This design was run with modified .lib files in place of the original ASAP7 PDK's. Gate delays, capacitances and power were changed (see the excerpt below), so these are not the results of the original ASAP7. The PDK's .lef, .gds and wire RC files are unchanged.

===== config.mk =====
export PLATFORM = asap7
export DESIGN_NAME = irrigation_tick_timer
export DESIGN_NICKNAME = d
export VERILOG_FILES = /design/src/rtl/irrigation_tick_timer_pkg.sv /design/src/rtl/irrigation_tick_timer_slow_edge_sync.sv /design/src/rtl/irrigation_tick_timer.sv
export SDC_FILE = /design/constraint.sdc
export NUM_CORES = 1
export LEC_CHECK = 0
export ABC_AREA = 1
export BC_NLDM_LIB_FILES = /design/modified/asap7sc7p5t_AO_RVT_FF_nldm_211120.lib /design/modified/asap7sc7p5t_INVBUF_RVT_FF_nldm_220122.lib /design/modified/asap7sc7p5t_OA_RVT_FF_nldm_211120.lib /design/modified/asap7sc7p5t_SIMPLE_RVT_FF_nldm_211120.lib /design/modified/asap7sc7p5t_SEQ_RVT_FF_nldm_220123.lib
export BUFFER_PORTS_ARGS = -buffer_cell BUFx2_ASAP7_75t_R
export CAP_MARGIN = 40
export CELL_PAD_IN_SITES_DETAIL_PLACEMENT = 1
export CELL_PAD_IN_SITES_GLOBAL_PLACEMENT = 2
export CORE_MARGIN = 1
export CORE_UTILIZATION = 30
export CORNER = BC
export DETAILED_ROUTE_END_ITERATION = 16
export PLACE_DENSITY_LB_ADDON = 0.1
export RECOVER_POWER = 100
export REMOVE_ABC_BUFFERS = 1
export SKIP_CTS_REPAIR_TIMING = 1
export SYNTH_ARGS = -nofsm -noshare
export SYNTH_HDL_FRONTEND = slang
export SYNTH_SLANG_ARGS = --single-unit

===== constraint.sdc =====
# times in ps, capacitances in fF
create_clock -name clock -period 310 [get_ports clock]
set_clock_uncertainty 20 [all_clocks]
set_input_delay 62 -clock clock [delete_from_list [all_inputs] [get_ports clock]]
set_output_delay 62 -clock clock [all_outputs]
set_load 5 [all_outputs]

===== src/rtl/irrigation_tick_timer_pkg.sv =====
// Shared types and constants for the irrigation tick timer.
package irrigation_tick_timer_pkg;

  // Watering-cycle FSM encoding
  typedef enum logic [1:0] {
    ST_IDLE = 2'd0,
    ST_ARM  = 2'd1,
    ST_RUN  = 2'd2,
    ST_DONE = 2'd3
  } state_e;

  // Tick source selection
  localparam logic MODE_GOT = 1'b0;  // drip rate (clock_Got)
  localparam logic MODE_ASP = 1'b1;  // sprinkler rate (clock_Asp)

endpackage


===== src/rtl/irrigation_tick_timer_slow_edge_sync.sv =====
// Brings one slow divided wave into the clock domain and emits a one-cycle
// tick per rising edge. The tick is registered so the rise-to-tick latency
// is SYNC_STAGES+1 edges and the FSM sees a clean flop output.
module slow_edge_sync #(
  parameter int SYNC_STAGES = 2
) (
  input  logic clock,
  input  logic reset_n,
  input  logic async_in,
  output logic tick
);

  logic [SYNC_STAGES-1:0] sync_q;
  logic                   hist_q;
  logic                   tick_q;
  logic                   sync_out;

  assign sync_out = sync_q[SYNC_STAGES-1];
  assign tick     = tick_q;

  // Synchronizer chain, history flop and registered rising-edge detect
  always_ff @(posedge clock or negedge reset_n) begin
    if (!reset_n) begin
      sync_q <= '0;
      hist_q <= 1'b0;
      tick_q <= 1'b0;
    end else begin
      sync_q <= {sync_q[SYNC_STAGES-2:0], async_in};
      hist_q <= sync_out;
      tick_q <= sync_out & ~hist_q;
    end
  end

endmodule


===== src/rtl/irrigation_tick_timer.sv =====
// Watering-cycle timer: converts the two divided waves into tick enables and
// keeps the valve open for a programmed number of ticks of the chosen rate.
module irrigation_tick_timer
  import irrigation_tick_timer_pkg::*;
#(
  parameter int SYNC_STAGES = 2,
  parameter int DUR_W       = 8
) (
  input  logic             clock,
  input  logic             reset_n,
  input  logic             clock_Got,
  input  logic             clock_Asp,
  input  logic             start,
  input  logic             mode,
  input  logic [DUR_W-1:0] duration,
  input  logic             abort,
  output logic             tick_got,
  output logic             tick_asp,
  output logic             busy,
  output logic             valve_on,
  output logic [DUR_W-1:0] remaining,
  output logic             done,
  output logic             aborted
);

  localparam logic [DUR_W-1:0] ONE = {{(DUR_W-1){1'b0}}, 1'b1};

  state_e           state_q;
  logic             mode_q;
  logic [DUR_W-1:0] rem_q;
  logic             busy_q;
  logic             valve_q;
  logic             done_q;
  logic             aborted_q;
  logic             sel_tick;

  slow_edge_sync #(.SYNC_STAGES(SYNC_STAGES)) u_sync_got (
    .clock    (clock),
    .reset_n  (reset_n),
    .async_in (clock_Got),
    .tick     (tick_got)
  );

  slow_edge_sync #(.SYNC_STAGES(SYNC_STAGES)) u_sync_asp (
    .clock    (clock),
    .reset_n  (reset_n),
    .async_in (clock_Asp),
    .tick     (tick_asp)
  );

  // Only the source latched at start advances the cycle
  assign sel_tick = (mode_q == MODE_ASP) ? tick_asp : tick_got;

  // Cycle FSM with the remaining-tick counter and registered status outputs
  always_ff @(posedge clock or negedge reset_n) begin
    if (!reset_n) begin
      state_q   <= ST_IDLE;
      mode_q    <= MODE_GOT;
      rem_q     <= '0;
      busy_q    <= 1'b0;
      valve_q   <= 1'b0;
      done_q    <= 1'b0;
      aborted_q <= 1'b0;
    end else begin
      done_q    <= 1'b0;
      aborted_q <= 1'b0;
      case (state_q)
        ST_IDLE: begin
          if (start) begin
            if (duration != '0) begin
              mode_q  <= mode;
              rem_q   <= duration;
              busy_q  <= 1'b1;
              state_q <= ST_ARM;
            end else begin
              // zero-length cycle completes without opening the valve
              done_q  <= 1'b1;
              state_q <= ST_DONE;
            end
          end
        end
        ST_ARM: begin
          if (abort) begin
            rem_q     <= '0;
            busy_q    <= 1'b0;
            aborted_q <= 1'b1;
            state_q   <= ST_IDLE;
          end else if (sel_tick) begin
            // aligning tick: open the valve, count starts on the next tick
            valve_q <= 1'b1;
            state_q <= ST_RUN;
          end
        end
        ST_RUN: begin
          if (abort) begin
            rem_q     <= '0;
            busy_q    <= 1'b0;
            valve_q   <= 1'b0;
            aborted_q <= 1'b1;
            state_q   <= ST_IDLE;
          end else if (sel_tick) begin
            if (rem_q <= ONE) begin
              rem_q   <= '0;
              busy_q  <= 1'b0;
              valve_q <= 1'b0;
              done_q  <= 1'b1;
              state_q <= ST_DONE;
            end else begin
              rem_q <= rem_q - ONE;
            end
          end
        end
        ST_DONE: begin
          state_q <= ST_IDLE;
        end
        default: begin
          state_q <= ST_IDLE;
        end
      endcase
    end
  end

  assign busy      = busy_q;
  assign valve_on  = valve_q;
  assign remaining = rem_q;
  assign done      = done_q;
  assign aborted   = aborted_q;

endmodule


===== asap7_excerpts/config.mk =====
# Excerpt of asap7/config.mk
# A value set with ?= is a default, which the design's own settings replace.
export DONT_USE_CELLS          = *x1p*_ASAP7* *xp*_ASAP7*
export DONT_USE_CELLS          += SDF* ICG*
export IO_PLACER_H             ?= M4
export IO_PLACER_V             ?= M5
export PLACE_DENSITY ?= 0.60
export MIN_ROUTING_LAYER       ?= M2
export MIN_CLK_ROUTING_LAYER   ?= M4
export MAX_ROUTING_LAYER       ?= M7

===== asap7_excerpts/tech.lef =====
# Excerpt of asap7/lef/asap7_tech_1x_201209.lef
LAYER M1
  TYPE ROUTING ;
  DIRECTION VERTICAL ;
  PITCH 0.036 ;
  WIDTH 0.018 ;
END M1
LAYER M2
  TYPE ROUTING ;
  DIRECTION HORIZONTAL ;
  WIDTH 0.018 ;
  PITCH 0.045 0.036 ;
END M2
LAYER M3
  TYPE ROUTING ;
  DIRECTION VERTICAL ;
  PITCH 0.036 ;
  WIDTH 0.018 ;
END M3
LAYER M4
  TYPE ROUTING ;
  DIRECTION HORIZONTAL ;
  PITCH 0.048 ;
  WIDTH 0.024 ;
END M4
LAYER M5
  TYPE ROUTING ;
  DIRECTION VERTICAL ;
  PITCH 0.048 ;
  WIDTH 0.024 ;
END M5
LAYER M6
  TYPE ROUTING ;
  DIRECTION HORIZONTAL ;
  PITCH 0.064 ;
  WIDTH 0.032 ;
END M6
LAYER M7
  TYPE ROUTING ;
  DIRECTION VERTICAL ;
  PITCH 0.064 ;
  WIDTH 0.032 ;
  TYPE ROUTING ;
  DIRECTION VERTICAL ;
END M7
# Excerpt of asap7/lef/asap7sc7p5t_28_R_1x_220121a.lef
SITE asap7sc7p5t
  CLASS CORE ;
  SIZE 0.054 BY 0.270 ;
END asap7sc7p5t

===== asap7_excerpts/setRC.tcl =====
# Excerpt of asap7/setRC.tcl
# kohm/um and fF/um, for estimates until the routed wires are extracted.
set_layer_rc -layer M2 -resistance 4.62311E-02 -capacitance 1.84542E-01
set_layer_rc -layer M3 -resistance 3.63251E-02 -capacitance 1.53955E-01
set_layer_rc -layer M4 -resistance 2.03083E-02 -capacitance 1.89434E-01
set_layer_rc -layer M5 -resistance 1.93005E-02 -capacitance 1.71593E-01
set_layer_rc -layer M6 -resistance 1.18619E-02 -capacitance 1.76146E-01
set_layer_rc -layer M7 -resistance 1.25311E-02 -capacitance 1.47030E-01
set_wire_rc -signal -resistance 3.23151E-02 -capacitance 1.73323E-01
set_wire_rc -clock -resistance 5.13971E-02 -capacitance 1.44549E-01

===== asap7_excerpts/modified/cells.lib =====
/* Modified .lib (not the original ASAP7 values) */
/* Excerpt of the modified library that the flow read. Cells: for some kinds of gate, the type with
   the most total area after synthesis (run 1). It also covers part of the worst setup path after
   layout (run 1). Some of that path's arcs have their delay table, with only the index points near
   the path's slews and loads. The other tables are samples, cut to their first index points. All
   files have the units and conditions of the first. Other cells, attributes and tables are omitted.
   */
/* /design/modified/asap7sc7p5t_AO_RVT_FF_nldm_211120.lib (modified) */
library (asap7sc7p5t_AO_RVT_FF_nldm_211120) {
  delay_model : table_lookup;
  capacitive_load_unit (1,ff);
  leakage_power_unit : "1pW";
  time_unit : "1ps";
  voltage_unit : "1V";
  nom_voltage : 0.77;
  lu_table_template (delay_template_7x7_x1) {
    variable_1 : input_net_transition;
    variable_2 : total_output_net_capacitance;
  }
  cell (AO21x1_ASAP7_75t_R) {
    area : 0.08748;
    leakage_power () {
      value : 116.461;
    }
    pin (Y) {
      direction : output;
      function : "(A1 * A2) + (B)";
    }
    pin (A1) {
      direction : input;
      capacitance : 0.632408;
      rise_capacitance : 0.632408;
      fall_capacitance : 0.623829;
    }
    pin (A2) {
      direction : input;
      capacitance : 0.646856;
      rise_capacitance : 0.646856;
      fall_capacitance : 0.646681;
    }
    pin (B) {
      direction : input;
      capacitance : 0.647152;
      rise_capacitance : 0.639354;
      fall_capacitance : 0.647152;
    }
  }
  cell (AOI21x1_ASAP7_75t_R) {
    area : 0.11664;
    pin (Y) {
      direction : output;
      function : "(!A1 * !B) + (!A2 * !B)";
      timing () {
        related_pin : "A1";
        timing_sense : negative_unate;
        timing_type : combinational;
        cell_rise (delay_template_7x7_x1) {
          index_1 ("10, 20, 40, 80");
          index_2 ("0.72, 1.44");
          values ( \
            "6.85127, 8.55856", \
            "8.09298, 10.1059", \
            "9.98206, 12.4087", \
            "12.6676, 15.7498" \
          );
        }
      }
      timing () {
        related_pin : "A2";
        timing_sense : negative_unate;
        timing_type : combinational;
        cell_fall (delay_template_7x7_x1) {
          index_1 ("10, 20, 40");
          index_2 ("5.76, 11.52, 23.04");
          values ( \
            "14.6441, 24.4019, 43.8953", \
            "16.3771, 26.1459, 45.6567", \
            "19.399, 29.4358, 49.1479" \
          );
        }
      }
    }
    pin (A1) {
      direction : input;
      capacitance : 1.26459;
      rise_capacitance : 1.24775;
      fall_capacitance : 1.26459;
    }
    pin (A2) {
      direction : input;
      capacitance : 1.11157;
      rise_capacitance : 1.11062;
      fall_capacitance : 1.11157;
    }
    pin (B) {
      direction : input;
      capacitance : 1.26645;
      rise_capacitance : 1.26645;
      fall_capacitance : 1.26391;
    }
  }
}
/* /design/modified/asap7sc7p5t_INVBUF_RVT_FF_nldm_220122.lib (modified) */
library (asap7sc7p5t_INVBUF_RVT_FF_nldm_211120) {
  lu_table_template (delay_template_7x7_x1) {
    variable_1 : input_net_transition;
    variable_2 : total_output_net_capacitance;
  }
  cell (INVx1_ASAP7_75t_R) {
    area : 0.04374;
    leakage_power () {
      value : 58.0568;
    }
    pin (Y) {
      direction : output;
      function : "!A";
      timing () {
        related_pin : "A";
        timing_sense : negative_unate;
        timing_type : combinational;
        cell_rise (delay_template_7x7_x1) {
          index_1 ("10, 20, 40, 80");
          index_2 ("2.88, 5.76, 11.52");
          values ( \
            "15.8611, 25.4366, 44.4396", \
            "20.2536, 29.8342, 48.7767", \
            "27.0153, 38.5668, 57.8097", \
            "36.3649, 51.9162, 75.2138" \
          );
        }
        cell_fall (delay_template_7x7_x1) {
          index_1 ("20, 40, 80");
          index_2 ("0.72, 1.44");
          values ( \
            "9.37616, 12.8019", \
            "11.7823, 16.401", \
            "14.6237, 20.8215" \
          );
        }
      }
    }
    pin (A) {
      direction : input;
      capacitance : 0.772599;
      rise_capacitance : 0.772556;
      fall_capacitance : 0.772599;
    }
  }
}
/* /design/modified/asap7sc7p5t_OA_RVT_FF_nldm_211120.lib (modified) */
library (asap7sc7p5t_OA_RVT_FF_nldm_211120) {
  lu_table_template (delay_template_7x7_x1) {
    variable_1 : input_net_transition;
    variable_2 : total_output_net_capacitance;
  }
  power_lut_template (power_template_7x7_x1) {
    variable_1 : input_transition_time;
    variable_2 : total_output_net_capacitance;
  }
  cell (OAI21x1_ASAP7_75t_R) {
    area : 0.11664;
    leakage_power () {
      value : 167.582;
    }
    pin (Y) {
      direction : output;
      function : "(!A1 * !A2) + (!B)";
      timing () {
        related_pin : "A1";
        timing_sense : negative_unate;
        timing_type : combinational;
        cell_rise (delay_template_7x7_x1) {
          index_1 ("5, 10, 20");
          index_2 ("0.72, 1.44");
          values ( \
            "6.55673, 8.20443", \
            "7.85139, 9.47324", \
            "10.012, 12.0181" \
          );
        }
      }
      internal_power () {
        related_pin : "B";
        when : "(!A1 * A2)";
        rise_power (power_template_7x7_x1) {
          index_1 ("5, 10, 20");
          index_2 ("0.72, 1.44, 2.88");
          values ( \
            "0.354181, 0.36103, 0.370555", \
            "0.345977, 0.350109, 0.358841", \
            "0.346075, 0.349211, 0.352478" \
          );
        }
      }
    }
    pin (A1) {
      direction : input;
      capacitance : 1.42509;
      rise_capacitance : 1.42509;
      fall_capacitance : 1.40866;
    }
    pin (A2) {
      direction : input;
      capacitance : 1.24076;
      rise_capacitance : 1.23925;
      fall_capacitance : 1.24076;
    }
    pin (B) {
      direction : input;
      capacitance : 1.58572;
      rise_capacitance : 1.58501;
      fall_capacitance : 1.58572;
    }
  }
}
/* /design/modified/asap7sc7p5t_SIMPLE_RVT_FF_nldm_211120.lib (modified) */
library (asap7sc7p5t_SIMPLE_RVT_FF_nldm_250407) {
  lu_table_template (delay_template_7x7) {
    variable_1 : input_net_transition;
    variable_2 : total_output_net_capacitance;
  }
  power_lut_template (power_template_7x7) {
    variable_1 : input_transition_time;
    variable_2 : total_output_net_capacitance;
  }
  cell (AND3x1_ASAP7_75t_R) {
    area : 0.08748;
    cell_leakage_power : 112.199;
    leakage_power () {
      value : 112.199;
    }
    pin (Y) {
      direction : output;
      function : "(A * B * C)";
      timing () {
        related_pin : "A";
        timing_sense : positive_unate;
        timing_type : combinational;
        cell_rise (delay_template_7x7) {
          index_1 ("5, 10, 20");
          index_2 ("0.72, 1.44, 2.88");
          values ( \
            "20.6844, 24.0461, 29.7865", \
            "22.3334, 25.6764, 31.4079", \
            "25.6021, 28.9627, 34.7122" \
          );
        }
      }
    }
    pin (A) {
      direction : input;
      capacitance : 0.783986;
      rise_capacitance : 0.782906;
      fall_capacitance : 0.783986;
    }
    pin (B) {
      direction : input;
      capacitance : 0.734936;
      rise_capacitance : 0.734936;
      fall_capacitance : 0.721531;
    }
    pin (C) {
      direction : input;
      capacitance : 0.7745;
      rise_capacitance : 0.7745;
      fall_capacitance : 0.760174;
    }
  }
  cell (NAND2x1_ASAP7_75t_R) {
    area : 0.08748;
    cell_leakage_power : 66.4507;
    leakage_power () {
      value : 66.4507;
    }
    pin (Y) {
      direction : output;
      function : "(!A) + (!B)";
      internal_power () {
        related_pin : "B";
        rise_power (power_template_7x7) {
          index_1 ("5, 10, 20");
          index_2 ("0.72, 1.44, 2.88");
          values ( \
            "0.295251, 0.322805, 0.348016", \
            "0.269286, 0.293192, 0.320998", \
            "0.260107, 0.274408, 0.293594" \
          );
        }
      }
    }
    pin (A) {
      direction : input;
      capacitance : 0.906343;
      rise_capacitance : 0.906343;
      fall_capacitance : 0.87806;
    }
    pin (B) {
      direction : input;
      capacitance : 0.907662;
      rise_capacitance : 0.90631;
      fall_capacitance : 0.907662;
    }
  }
  cell (NAND2x2_ASAP7_75t_R) {
    area : 0.1458;
    pin (Y) {
      direction : output;
      function : "(!A) + (!B)";
      timing () {
        related_pin : "A";
        timing_sense : negative_unate;
        timing_type : combinational;
        cell_rise (delay_template_7x7) {
          index_1 ("20, 40, 80");
          index_2 ("11.52, 23.04");
          values ( \
            "27.0453, 42.691", \
            "34.1873, 49.8576", \
            "45.8349, 64.1667" \
          );
        }
      }
    }
    pin (A) {
      direction : input;
      capacitance : 1.76324;
      rise_capacitance : 1.76324;
      fall_capacitance : 1.7104;
    }
    pin (B) {
      direction : input;
      capacitance : 1.86628;
      rise_capacitance : 1.86308;
      fall_capacitance : 1.86628;
    }
  }
  cell (NOR2x1_ASAP7_75t_R) {
    area : 0.08748;
    cell_leakage_power : 80.7363;
    leakage_power () {
      value : 80.7363;
    }
    pin (Y) {
      direction : output;
      function : "(!A * !B)";
    }
    pin (A) {
      direction : input;
      capacitance : 1.04586;
      rise_capacitance : 1.01064;
      fall_capacitance : 1.04586;
    }
    pin (B) {
      direction : input;
      capacitance : 1.06002;
      rise_capacitance : 1.06002;
      fall_capacitance : 1.05814;
    }
  }
  cell (NOR2x2_ASAP7_75t_R) {
    area : 0.1458;
    pin (Y) {
      direction : output;
      function : "(!A * !B)";
      timing () {
        related_pin : "B";
        timing_sense : negative_unate;
        timing_type : combinational;
        cell_rise (delay_template_7x7) {
          index_1 ("20, 40");
          index_2 ("2.88, 5.76, 11.52");
          values ( \
            "13.4827, 18.5248, 26.9696", \
            "17.0764, 23.6768, 33.9501" \
          );
        }
      }
    }
    pin (A) {
      direction : input;
      capacitance : 2.02398;
      rise_capacitance : 1.95723;
      fall_capacitance : 2.02398;
    }
    pin (B) {
      direction : input;
      capacitance : 2.13752;
      rise_capacitance : 2.13752;
      fall_capacitance : 2.13347;
    }
  }
  cell (OR4x1_ASAP7_75t_R) {
    area : 0.10206;
    cell_leakage_power : 71.0217;
    leakage_power () {
      value : 71.0217;
    }
    pin (Y) {
      direction : output;
      function : "(A) + (B) + (C) + (D)";
      timing () {
        related_pin : "A";
        timing_sense : positive_unate;
        timing_type : combinational;
        cell_rise (delay_template_7x7) {
          index_1 ("5, 10");
          index_2 ("0.72, 1.44, 2.88");
          values ( \
            "13.7947, 16.6429, 21.9845", \
            "15.7657, 18.6173, 23.9746" \
          );
        }
      }
    }
    pin (A) {
      direction : input;
      capacitance : 0.558391;
      rise_capacitance : 0.558391;
      fall_capacitance : 0.557073;
    }
    pin (B) {
      direction : input;
      capacitance : 0.521598;
      rise_capacitance : 0.511822;
      fall_capacitance : 0.521598;
    }
    pin (C) {
      direction : input;
      capacitance : 0.520484;
      rise_capacitance : 0.509716;
      fall_capacitance : 0.520484;
    }
    pin (D) {
      direction : input;
      capacitance : 0.535877;
      rise_capacitance : 0.52417;
      fall_capacitance : 0.535877;
    }
  }
  cell (TIEHIx1_ASAP7_75t_R) {
    area : 0.04374;
    cell_leakage_power : 1.02917;
    leakage_power () {
      value : 1.02917;
    }
    pin (H) {
      direction : output;
      function : "1";
    }
  }
  cell (XNOR2x2_ASAP7_75t_R) {
    area : 0.16038;
    cell_leakage_power : 260.877;
    leakage_power () {
      value : 260.877;
    }
    pin (Y) {
      direction : output;
      function : "(A * B) + (!A * !B)";
      timing () {
        related_pin : "A";
        timing_sense : non_unate;
        timing_type : combinational;
        cell_rise (delay_template_7x7) {
          index_1 ("5, 10, 20");
          index_2 ("1.44, 2.88, 5.76");
          values ( \
            "30.0662, 33.3539, 39.2566", \
            "31.7415, 35.0371, 40.9338", \
            "34.6737, 37.9651, 43.877" \
          );
        }
      }
    }
    pin (A) {
      direction : input;
      capacitance : 0.930726;
      rise_capacitance : 0.925214;
      fall_capacitance : 0.930726;
    }
    pin (B) {
      direction : input;
      capacitance : 0.872332;
      rise_capacitance : 0.872332;
      fall_capacitance : 0.789667;
    }
  }
}
/* /design/modified/asap7sc7p5t_SEQ_RVT_FF_nldm_220123.lib (modified) */
library (asap7sc7p5t_SEQ_RVT_FF_nldm_220123) {
  lu_table_template (delay_template_7x7) {
    variable_1 : input_net_transition;
    variable_2 : total_output_net_capacitance;
  }
  power_lut_template (passive_power_template_7x1) {
    variable_1 : input_transition_time;
  }
  cell (DFFASRHQNx1_ASAP7_75t_R) {
    area : 0.37908;
    leakage_power () {
      value : 270.753;
    }
    pin (QN) {
      direction : output;
      function : "IQN";
      timing () {
        related_pin : "CLK";
        timing_sense : non_unate;
        timing_type : rising_edge;
        cell_fall (delay_template_7x7) {
          index_1 ("20, 40, 80");
          index_2 ("1.44, 2.88, 5.76, 11.52");
          values ( \
            "44.7739, 51.0991, 60.73, 76.2625", \
            "48.9207, 55.2367, 64.8754, 80.4174", \
            "54.4289, 60.7485, 70.3828, 85.9414" \
          );
        }
      }
    }
    pin (CLK) {
      direction : input;
      capacitance : 0.523278;
      rise_capacitance : 0.523278;
      fall_capacitance : 0.523076;
      internal_power () {
        when : "(!D * !RESETN * !SETN * !QN)";
        rise_power (passive_power_template_7x1) {
          index_1 ("5, 10");
          values ( \
            "0.344535, 0.33955" \
          );
        }
      }
    }
    pin (D) {
      direction : input;
      capacitance : 0.648366;
      rise_capacitance : 0.648366;
      fall_capacitance : 0.645331;
    }
    pin (RESETN) {
      direction : input;
      capacitance : 0.835025;
      rise_capacitance : 0.835025;
      fall_capacitance : 0.832315;
    }
    pin (SETN) {
      direction : input;
      capacitance : 1.21104;
      rise_capacitance : 1.20859;
      fall_capacitance : 1.21104;
    }
    ff (IQN,IQNN) {
      clear : "!SETN";
      clocked_on : "CLK";
      next_state : "!D";
      preset : "!RESETN";
    }
  }
}

(results with the modified .lib)
**Yosys cells after proc, flatten, opt, wreduce, memory -nomap -nowiden**

Cells that the tools add are included.
W data, S select, Z words.

- Word-level logic and storage cells: 74
- Bits of input ports: 15
- Latch bits: 0
- Output and inout port bits: 14
- Register bits: 23
- Bits in writable memories: 0
- Memory bits (read-only): 0
- Memories kept: 0

- Add/subtract/negate cells: 1
- Multiplexer cells: 34
- Divide/modulo/power cells: 0
- Bitwise logic cells: 4
- Reduce and logical (&&, ||, !) cells: 10
- Shift operators: 0
- Equal/unequal tests: 11
- $lt $le $gt $ge: 1
- Multipliers: 0

Operators with widths:

| cell | number |
|---|---|
| $mux W8 | 6 |
| $pmux W8 S3 | 1 |
| $mux W1 | 16 |
| $mux W2 | 7 |
| $ne A2 B2 Y1 const B | 5 |
| $reduce_and A5 Y1 | 2 |
| $ne A3 B3 Y1 const B | 3 |
| $le A8 B1 Y1 const B | 1 |
| $pmux W2 S4 | 1 |
| $reduce_bool A8 Y1 | 1 |
| $sub A8 B1 Y8 const B | 1 |
| $reduce_and A6 Y1 | 1 |
| $eq A2 B2 Y1 const B | 2 |
| $pmux W1 S2 | 2 |
| $reduce_and A4 Y1 | 1 |
| $pmux W1 S3 | 1 |
| $reduce_and A3 Y1 | 1 |
| $reduce_bool A3 Y1 | 1 |
| $and A1 B1 Y1 | 2 |
| $eq A2 B1 Y1 const B | 1 |
| $logic_not A2 Y1 | 1 |
| $not A1 Y1 | 2 |
| $reduce_bool A2 Y1 | 1 |
| $reduce_or A2 Y1 | 1 |

**Logic depth before layout (Yosys ltp)**

Gate-level depths: netlist (run 1).

- Word-level depth: 5
- Depth in mapped cells: 7
- Gate-level depth less buffers: 7

**Modules after synthesis**

Synthesis (run 1) repeated with hierarchy kept, for this count alone.

- Cells, all modules: 160
- Area total of the unflattened synthesis: 21.768 sq um

By module, submodules not included:

| module | sequential area each (sq um) | instances | cells an instance | area each (sq um) |
|---|---|---|---|---|
| irrigation_tick_timer | 5.686 | 1 | 140 | 17.860 |
| slow_edge_sync | 1.516 | 2 | 10 | 1.954 |

**Worst setup path after synthesis (run 1)**

No wires, ideal clock.

- Path type: reg2reg
- Start point: register state_q[1]
- End point: register busy_q (netlist: busy)
- Required time: 275.0 ps
- Period minus slack after synthesis: 212.2 ps
- Arrival time: 177.1 ps
- Stages on the path, launching flop included: 8
- Path buffers: 0
- Path slack: 97.8 ps
- Cells stage by stage: DFFASRHQNx1 INVx4 NAND2x2 NOR2x2 AOI21x1 NAND2x2 OAI21x1 NAND2x2

- Longest elaborated chain between the ends: 3
- Elaborated cells on any way between the ends: 11
- Classes of those cells: eq/ne (7); mux (1); reduce/logical (3)

RTL lines:

| element | RTL line | RTL |
|---|---|---|
| start, declared | irrigation_tick_timer.sv:28 | `state_e state_q;` |
| start signal, assigned | irrigation_tick_timer.sv:57 | `state_q <= ST_IDLE;` |
| start signal, assigned | irrigation_tick_timer.sv:74 | `state_q <= ST_ARM;` |
| start signal, assigned | irrigation_tick_timer.sv:78 | `state_q <= ST_DONE;` |
| $eq A2 B2 Y1, or another cell as far along | irrigation_tick_timer.sv:67 | `case (state_q)` |
| $ne A3 B3 Y1 (no line), or another cell as far along | n/a |  |
| $reduce_and A6 Y1 (no line) | n/a |  |
| end signal, assigned | irrigation_tick_timer.sv:60 | `busy_q <= 1'b0;` |
| end signal, assigned | irrigation_tick_timer.sv:73 | `busy_q <= 1'b1;` |
| end signal, assigned | irrigation_tick_timer.sv:85 | `busy_q <= 1'b0;` |
| end, declared | irrigation_tick_timer.sv:31 | `logic busy_q;` |

Several ways; a longest one is shown, not always the timed one.
A chain may end at the register's enable or synchronous reset.

**Final worst setup path (run 1)**

- Start point: register state_q[1]
- End point: register rem_q[4] (netlist: remaining[4])

- Longest elaborated chain between the ends: 3
- Elaborated cells on any way between the ends: 10
- Classes of those cells: eq/ne (6); mux (1); reduce/logical (3)

RTL lines:

| element | RTL line | RTL |
|---|---|---|
| $eq A2 B2 Y1, or another cell as far along | irrigation_tick_timer.sv:67 |  |
| $ne A3 B3 Y1 (no line), or another cell as far along | n/a |  |
| $reduce_and A5 Y1 (no line) | n/a |  |
| end signal, assigned | irrigation_tick_timer.sv:72 | `rem_q <= duration;` |
| end signal, assigned | irrigation_tick_timer.sv:109 | `rem_q <= rem_q - ONE;` |
| end, declared | irrigation_tick_timer.sv:30 | `logic [DUR_W-1:0] rem_q;` |

Several ways; a longest one is shown, not always the timed one.

**Cells and area after synthesis (run 1), for the excerpt's cell types**

Cells by type:

| cell | number | area (sq um) |
|---|---|---|
| DFFASRHQNx1 | 23 | 8.719 |
| OAI21x1 | 15 | 1.750 |
| NAND2x1 | 18 | 1.575 |
| NOR2x1 | 13 | 1.137 |
| AO21x1 | 11 | 0.962 |
| INVx1 | 22 | 0.962 |
| AOI21x1 | 8 | 0.933 |
| NAND2x2 | 3 | 0.437 |
| AND3x1 | 4 | 0.350 |
| XNOR2x2 | 1 | 0.160 |
| NOR2x2 | 1 | 0.146 |
| OR4x1 | 1 | 0.102 |
| TIEHIx1 | 1 | 0.044 |
| types not in the excerpt (9) | 25 | 2.901 |
| total | 146 | 20.179 |

**Slew, load and delay along the final worst setup path (run 1)**

Loads are pin plus wire capacitance. Wire resistance can move a delay away from a plain table lookup.

- Path type: reg2reg
- Clock arrival at the launching flip-flop: 30.8 ps

Arc by arc:

| cell | pins | edges | wire delay to the input (ps) | input slew (ps) | fanout | output load (fF) | cell delay (ps) |
|---|---|---|---|---|---|---|---|
| DFFASRHQNx1 | CLK to QN | rise to fall | 0.0 | 26.8 | 4 | 4.02 | 56.0 |
| INVx1 | A to Y | fall to rise | 0.6 | 34.1 | 6 | 4.90 | 32.6 |
| NAND2x1 | B to Y | rise to fall | 0.3 | 46.4 | 5 | 6.00 | 27.3 |
| NOR2x2 | B to Y | fall to rise | 0.4 | 38.5 | 3 | 3.75 | 18.7 |
| AOI21x1 | A2 to Y | rise to fall | 0.2 | 24.7 | 10 | 10.09 | 23.7 |
| NAND2x2 | A to Y | fall to rise | 1.8 | 47.1 | 9 | 13.41 | 38.6 |
| INVx1 | A to Y | rise to fall | 0.9 | 53.2 | 1 | 1.33 | 17.0 |
| AOI21x1 | A1 to Y | fall to rise | 0.1 | 21.9 | 1 | 0.78 | 8.4 |

- Arrival time: 257.1 ps
- Required time: 309.0 ps
- Path slack: 51.9 ps

(results with the modified .lib)
==> impl_metrics.tcl, run 1 <==
set metrics [dict create \
    max-clock-path-buffers 2 \
    die_h_um 10.20 \
    crit_type "flip-flop to flip-flop" \
    dr_wl_m3_um 206 \
    finalWorstSetupSlack_ps 51.86 \
    worstPathRequired_ps 309 \
    pin_count 29 \
    cp-start-kind "flip-flop" \
    yosys_warnings 1 \
    via_per_inst 5.650 \
    hp-class "input port to flip-flop" \
    preCtsSetupSlack_ps 77.16 \
    power_mw 0.6204 \
    io_buffers 28 \
    worstMarginPinSlew_ps 76.16 \
    wl_um 426 \
    crit_fanout 10 \
    end_kind "flip-flop" \
    synth_common_cells "DFFASRHQNx1 (23), INVx1 (22), NAND2x1 (18), OAI21x1 (15), NOR2x1 (13)" \
    fin_crit_ps 258.1 \
    dr_wl_m4_um 23 \
    fmax_mhz 3874 \
    leakage_nw 15.84 \
    cts_root_buf "BUFx2" \
    outcome "finished, final reports clean" \
    setup_viol 0 \
    grt_pass1_wl_um 701 \
    syn_avg_cell_area_um2 0.1382 \
    synth_area_leaders "DFFASRHQNx1 (43%), OAI21x1 (8.7%), NAND2x1 (7.8%)" \
    grt_max_degree 24 \
    gp_congestion 0.5241 \
    setup_tns_ps 0 \
    fin_crit_sh 0.8327 \
    drtIter0Drc 10 \
    start_util 0.3055 \
    vias 1469 \
    syn_inst 146 \
    synth_top_area_share 0.4321 \
    seq_area_frac_synth 0.4321 \
    crit_arrival_ps 257 \
    synthFlopType "DFFASRHQNx1" \
    final_antenna_net_count 0 \
    placed_area_um2 24.93 \
    drt_pre_antenna_iters 2 \
    final_nets 216 \
    grt_remaining_overflow 0 \
    synth.most_common_cell "DFFASRHQNx1" \
    layout-drive-gt1-share 0.2200 \
    coreArea_um2 66.05 \
    final_area_um2 25.08 \
    area_growth_pct 24.28 \
    netlist_area_um2 20.18 \
    hpwl_um 343.4 \
    rsz0062_at_grt "false" \
    ys_seq_elements 23 \
    final-hold-violation-count 0 \
    drv_cap 0 \
    top_layer "M5" \
    drv_slew 0 \
    grt_usage 0.05502 \
    final_core_util 0.3797 \
    drc 0 \
    grt_pass1_vias 1482 \
    vdd_drop_max_mv 3.363 \
    clock_latency_ps 31 \
    cts-buffers-inserted 3 \
    fp-row-count 30 \
    routedWlPerCell_um 1.638 \
    cts_tree "done" \
    drt-m2-wl_um 178 \
    fp.dieW_um 10.20 \
    synthDistinctLibCells 22 \
    power.density_mw_per_mm2 24740 \
    die_area_um2 104.1 \
    synth_area_leader_cell "DFFASRHQNx1" \
    htree_levels 1 \
    clkTransAtPathRegs_ps 28 \
    slew_headroom 0.7620 \
    async_flop_share 1.000 \
    n_antenna_cell 0 \
    cts_num_sinks 23 \
]
==> final cells by class <==
class | count | area (um^2)
clock buffer | 3 | 0.2187
multi-input combinational | 94 | 10.02
sequential | 23 | 8.719
inverter | 28 | 1.239
tie | 23 | 1.006
fill | 427 | 40.97
clock inverter | 1 | 0.08748
tap | 60 | 1.750
timing repair buffer | 28 | 2.041
==> registers in the layout (all words and copies together), names as in the netlist, 2 cells and up <==
signal	cells
u_sync_got.sync_q	2
remaining	8
u_sync_asp.sync_q	2
state_q	2
==> layout by cell type (no fill, tap or decap) <==
| master | n |
|---|---|
| DFFASRHQNx1 | 23 |
| AO32x1 | 1 |
| NAND2x2 | 2 |
| TIEHIx1 | 23 |
| AOI22x1 | 6 |
| OAI21x1 | 15 |
| XNOR2x2 | 1 |
| NOR2x2 | 1 |
| INVx4 | 1 |
| XOR2x2 | 1 |
| INVx1 | 27 |
| INVx2 | 1 |
| NOR3x1 | 1 |
| AND2x2 | 3 |
| OA21x2 | 3 |
| NOR2x1 | 13 |
| NAND3x1 | 4 |
| OR4x1 | 1 |
| BUFx2 | 31 |
| NAND2x1 | 19 |
| AND3x1 | 4 |
| AOI21x1 | 8 |
| AO21x1 | 11 |
==> where the power goes <==
part           switching [mW]  internal [mW]  total [mW]
clock                  0.0405         0.0136      0.0541
combinational           0.255          0.126       0.382
sequential             0.0377          0.147       0.185
total                   0.333          0.287       0.620
==> through the flow <==
stage | hold WS [ps] | instances
2_1_floorplan | 13.01 | 168
4_1_cts | 3.847 | 260
3_5_place_dp | 13.65 | 256
5_1_grt | 2.649 | 260
6_report | 4.473 | 260
3_3_place_gp | 13.11 | 256
==> final timing paths <==
check	start	to	slack [ps]	cells past startpoint
max	state_q[1]	remaining[4]	52	7
min	clock_Got	u_sync_got.sync_q[0]	4	1
max reg2reg	state_q[1]	remaining[4]	52	7
min reg2reg	u_sync_asp.sync_q[0]	u_sync_asp.sync_q[1]	13	1
max in group asynchronous	reset_n	remaining[6]	241	1
min in group asynchronous	reset_n	aborted	11	1
==> cell families after synthesis <==
kind of cell / count (synthesis) / synth area share
simple gates: 48 / 0.2384
other cells: 1 / 0.002168
compound gates: 44 / 0.2449
flops: 23 / 0.4321
buf+inv: 28 / 0.06647
xor+xnor: 2 / 0.01590
==> worst max-delay path, cell delays in order (launching register included) <==
cell and delay, ps:
DFFASRHQNx1 56, INVx1 33, NAND2x1 27, NOR2x2 19, AOI21x1 24, NAND2x2 39, INVx1 17, AOI21x1 8
==> layer usage <==
metal / global-route usage / vias up
M1: - / 556
M2: 0.1227 / 847
M3: 0.1087 / 48
M4: 0.02083 / 18
M5: 0.01668 / 0
M6: 0 / 0
M7: 0 / -
Note: power is estimated with default switching activity, not from simulation.
==> run 2: changes to the inputs <==
--- a/config.mk
+++ b/config.mk
@@ -5,7 +5,7 @@
 export SDC_FILE = /design/constraint.sdc
 export NUM_CORES = 1
 export LEC_CHECK = 0
-export ABC_AREA = 1
+export ABC_AREA = 0
 export BC_NLDM_LIB_FILES = /design/modified/asap7sc7p5t_AO_RVT_FF_nldm_211120.lib /design/modified/asap7sc7p5t_INVBUF_RVT_FF_nldm_220122.lib /design/modified/asap7sc7p5t_OA_RVT_FF_nldm_211120.lib /design/modified/asap7sc7p5t_SIMPLE_RVT_FF_nldm_211120.lib /design/modified/asap7sc7p5t_SEQ_RVT_FF_nldm_220123.lib
 export BUFFER_PORTS_ARGS = -buffer_cell BUFx2_ASAP7_75t_R
 export CAP_MARGIN = 40
==> constraint.sdc (replaced) <==
# times in ps, capacitances in fF
create_clock -name clock -period 230 [get_ports clock]
set_clock_uncertainty 20 [all_clocks]
set_input_delay 46 -clock clock [delete_from_list [all_inputs] [get_ports clock]]
set_output_delay 46 -clock clock [all_outputs]
set_load 5 [all_outputs]
(results with the modified .lib)
==> run 2 against run 1 <==
Against the previous run:
- the run now ends with negative setup slack unresolved
- cell area is 6.3% lower
- sequential share of layout area up 2.3 points
- non-clock buffer count is 19 higher
- routed wire length is 12% lower
- largest power group unchanged
==> impl_metrics.tcl, run 2 <==
set metrics [dict create \
    die_h_um 9.608 \
    worst-path-buf-inv 0 \
    vias 1346 \
    synth_area_leader_cell "DFFASRHQNx1" \
    area_growth_pct 35.35 \
    dp.cells 231 \
    syn_avg_cell_area_um2 0.1459 \
    clock_latency_ps 31 \
    setup_viol 2 \
    finalWorstSetupSlack_ps -3.004 \
    drtIter0Drc 34 \
    ys_seq_elements 23 \
    layout_common_cells "BUFx2 (41), DFFASRHQNx1 (23), TIEHIx1 (23), INVx1 (22), OAI21x1 (9)" \
    via_per_inst 5.562 \
    worstMarginPinSlew_ps 64.20 \
    async_flop_share 1.000 \
    fp-row-count 27 \
    htree_levels 1 \
    grt_pass1_vias 1337 \
    worstPathRequired_ps 231 \
    seq_area_frac_synth 0.5021 \
    n_antenna_cell 0 \
    yosys_warnings 1 \
    syn_inst 119 \
    power.density_mw_per_mm2 31830 \
    crit_fanout 3 \
    clkTransAtPathRegs_ps 27 \
    outcome "finished with violations" \
    fin_worst_hold_slack_ps 1.445 \
    critical-path-max-stage-delay_ps 52 \
    vdd_drop_max_mv 5.049 \
    drt_pre_antenna_iters 3 \
    cts_root_buf "BUFx2" \
    layout-drive-gt1-share 0.3723 \
    hp-class "input port to flip-flop" \
    cts_tree "done" \
    end_kind "flip-flop" \
    synth.most_common_cell "DFFASRHQNx1" \
    max-clock-path-buffers 2 \
    die_area_um2 92.31 \
    crit_slowest_cell "DFFASRHQNx1" \
    synth_common_cells "DFFASRHQNx1 (23), INVx1 (22), OAI21x1 (9), AO21x1 (7), AO32x1 (7)" \
    power_mw 0.7482 \
    routedWlPerCell_um 1.558 \
    largest_register_ffs 8 \
    gp_congestion 0.5109 \
    crit_type "flip-flop to flip-flop" \
    violations "negative setup slack" \
    wl_um 377 \
    final-hold-violation-count 0 \
    netlist_area_um2 17.37 \
    io_buffers 28 \
    grt_remaining_overflow 0 \
    synth_area_leaders "DFFASRHQNx1 (50%), OAI21x1 (6.0%), INVx1 (5.5%)" \
    drc 0 \
    synthDistinctLibCells 28 \
    slew_headroom 0.7994 \
    crit_chain "AND4x1 > AND4x2 > OR2x2 > AND5x1 > OR3x2" \
    drv_slew 0 \
    synth_top_area_share 0.5021 \
    final_area_um2 23.50 \
    fp.dieW_um 9.608 \
    final_nets 204 \
    grt_usage 0.05387 \
    crit_arrival_ps 234 \
    coreArea_um2 55.11 \
    synthFlopType "DFFASRHQNx1" \
    final_antenna_net_count 0 \
    final_common_cell "BUFx2" \
    pin_count 29 \
    grt_pass1_wl_um 617 \
    cp-start-kind "flip-flop" \
    fmax_mhz 4292 \
    cts-buffers-inserted 3 \
    hpwl_um 295.9 \
    start_util 0.3151 \
    placed_area_um2 22.67 \
    leakage_nw 16.79 \
    grt_max_degree 24 \
    cts_num_sinks 23 \
    crit_family "simple AND/OR/NAND/NOR gates" \
    drv_cap 0 \
    fin_crit_ps 233.0 \
    fin_crit_sh 1.013 \
    stdcell_count 242 \
    rsz0062_at_grt "true" \
]
==> run 2: report_power, final <==
part	switching [mW]	internal, mW
registers	0.0352	0.195
clock network	0.0529	0.0184
logic	0.258	0.189
==> run 2: final timing paths <==
path                                        endpoint  depth (start not counted)            startpoint  slack, ps
worst min-delay path                    remaining[7]                          2           duration[7]          1
worst max-delay path                      state_q[1]                          5          remaining[6]         -3
min in group asynchronous                 state_q[1]                          2               reset_n          7
max in group asynchronous       u_sync_got.sync_q[1]                          2               reset_n        168
worst max register to register            state_q[1]                          5          remaining[6]         -3
worst min register to register  u_sync_got.sync_q[1]                          1  u_sync_got.sync_q[0]         14
==> run 2: final cells by class <==
class | count | area, um^2
inverters | 23 | 1.050
multi-input cells | 68 | 7.173
clock inverters | 1 | 0.08748
tie cells | 23 | 1.006
flip-flops and latches | 23 | 8.719
fillers | 379 | 31.61
clock buffers | 3 | 0.2187
repair buffers | 47 | 3.674
well taps | 54 | 1.575
==> run 2: worst register-to-register path, stage by stage (launching register included) <==
cell and delay, ps:
DFFASRHQNx1 52, AND4x1 33, AND4x2 38, OR2x2 28
AND5x1 35, OR3x2 18
==> run 2: stage by stage <==
stage,utilization,setup WS (ps),TNS (ps)
CTS,0.4169,-11.10,-20.46
global route,0.4265,-7.493,-14.68
finish,0.4265,-3.004,-5.451
floorplan,-,-26.20,-33.57
detailed placement,0.4114,-6.658,-31.00
global placement,0.4114,-7.780,-25.47
==> run 2: cells by family after synthesis <==
logic type | synth area share
compound gates | 0.2334
simple gates | 0.1704
buf+inv | 0.08228
flops | 0.5021
xor+xnor | 0.009236
other cells | 0.002519
==> run 2: layer usage <==
metal	track usage	wire length (um)
M2	0.1251	154
M3	0.09758	175
M4	0.02053	30
M5	0.02192	17
M6	0	0
M7	0	0
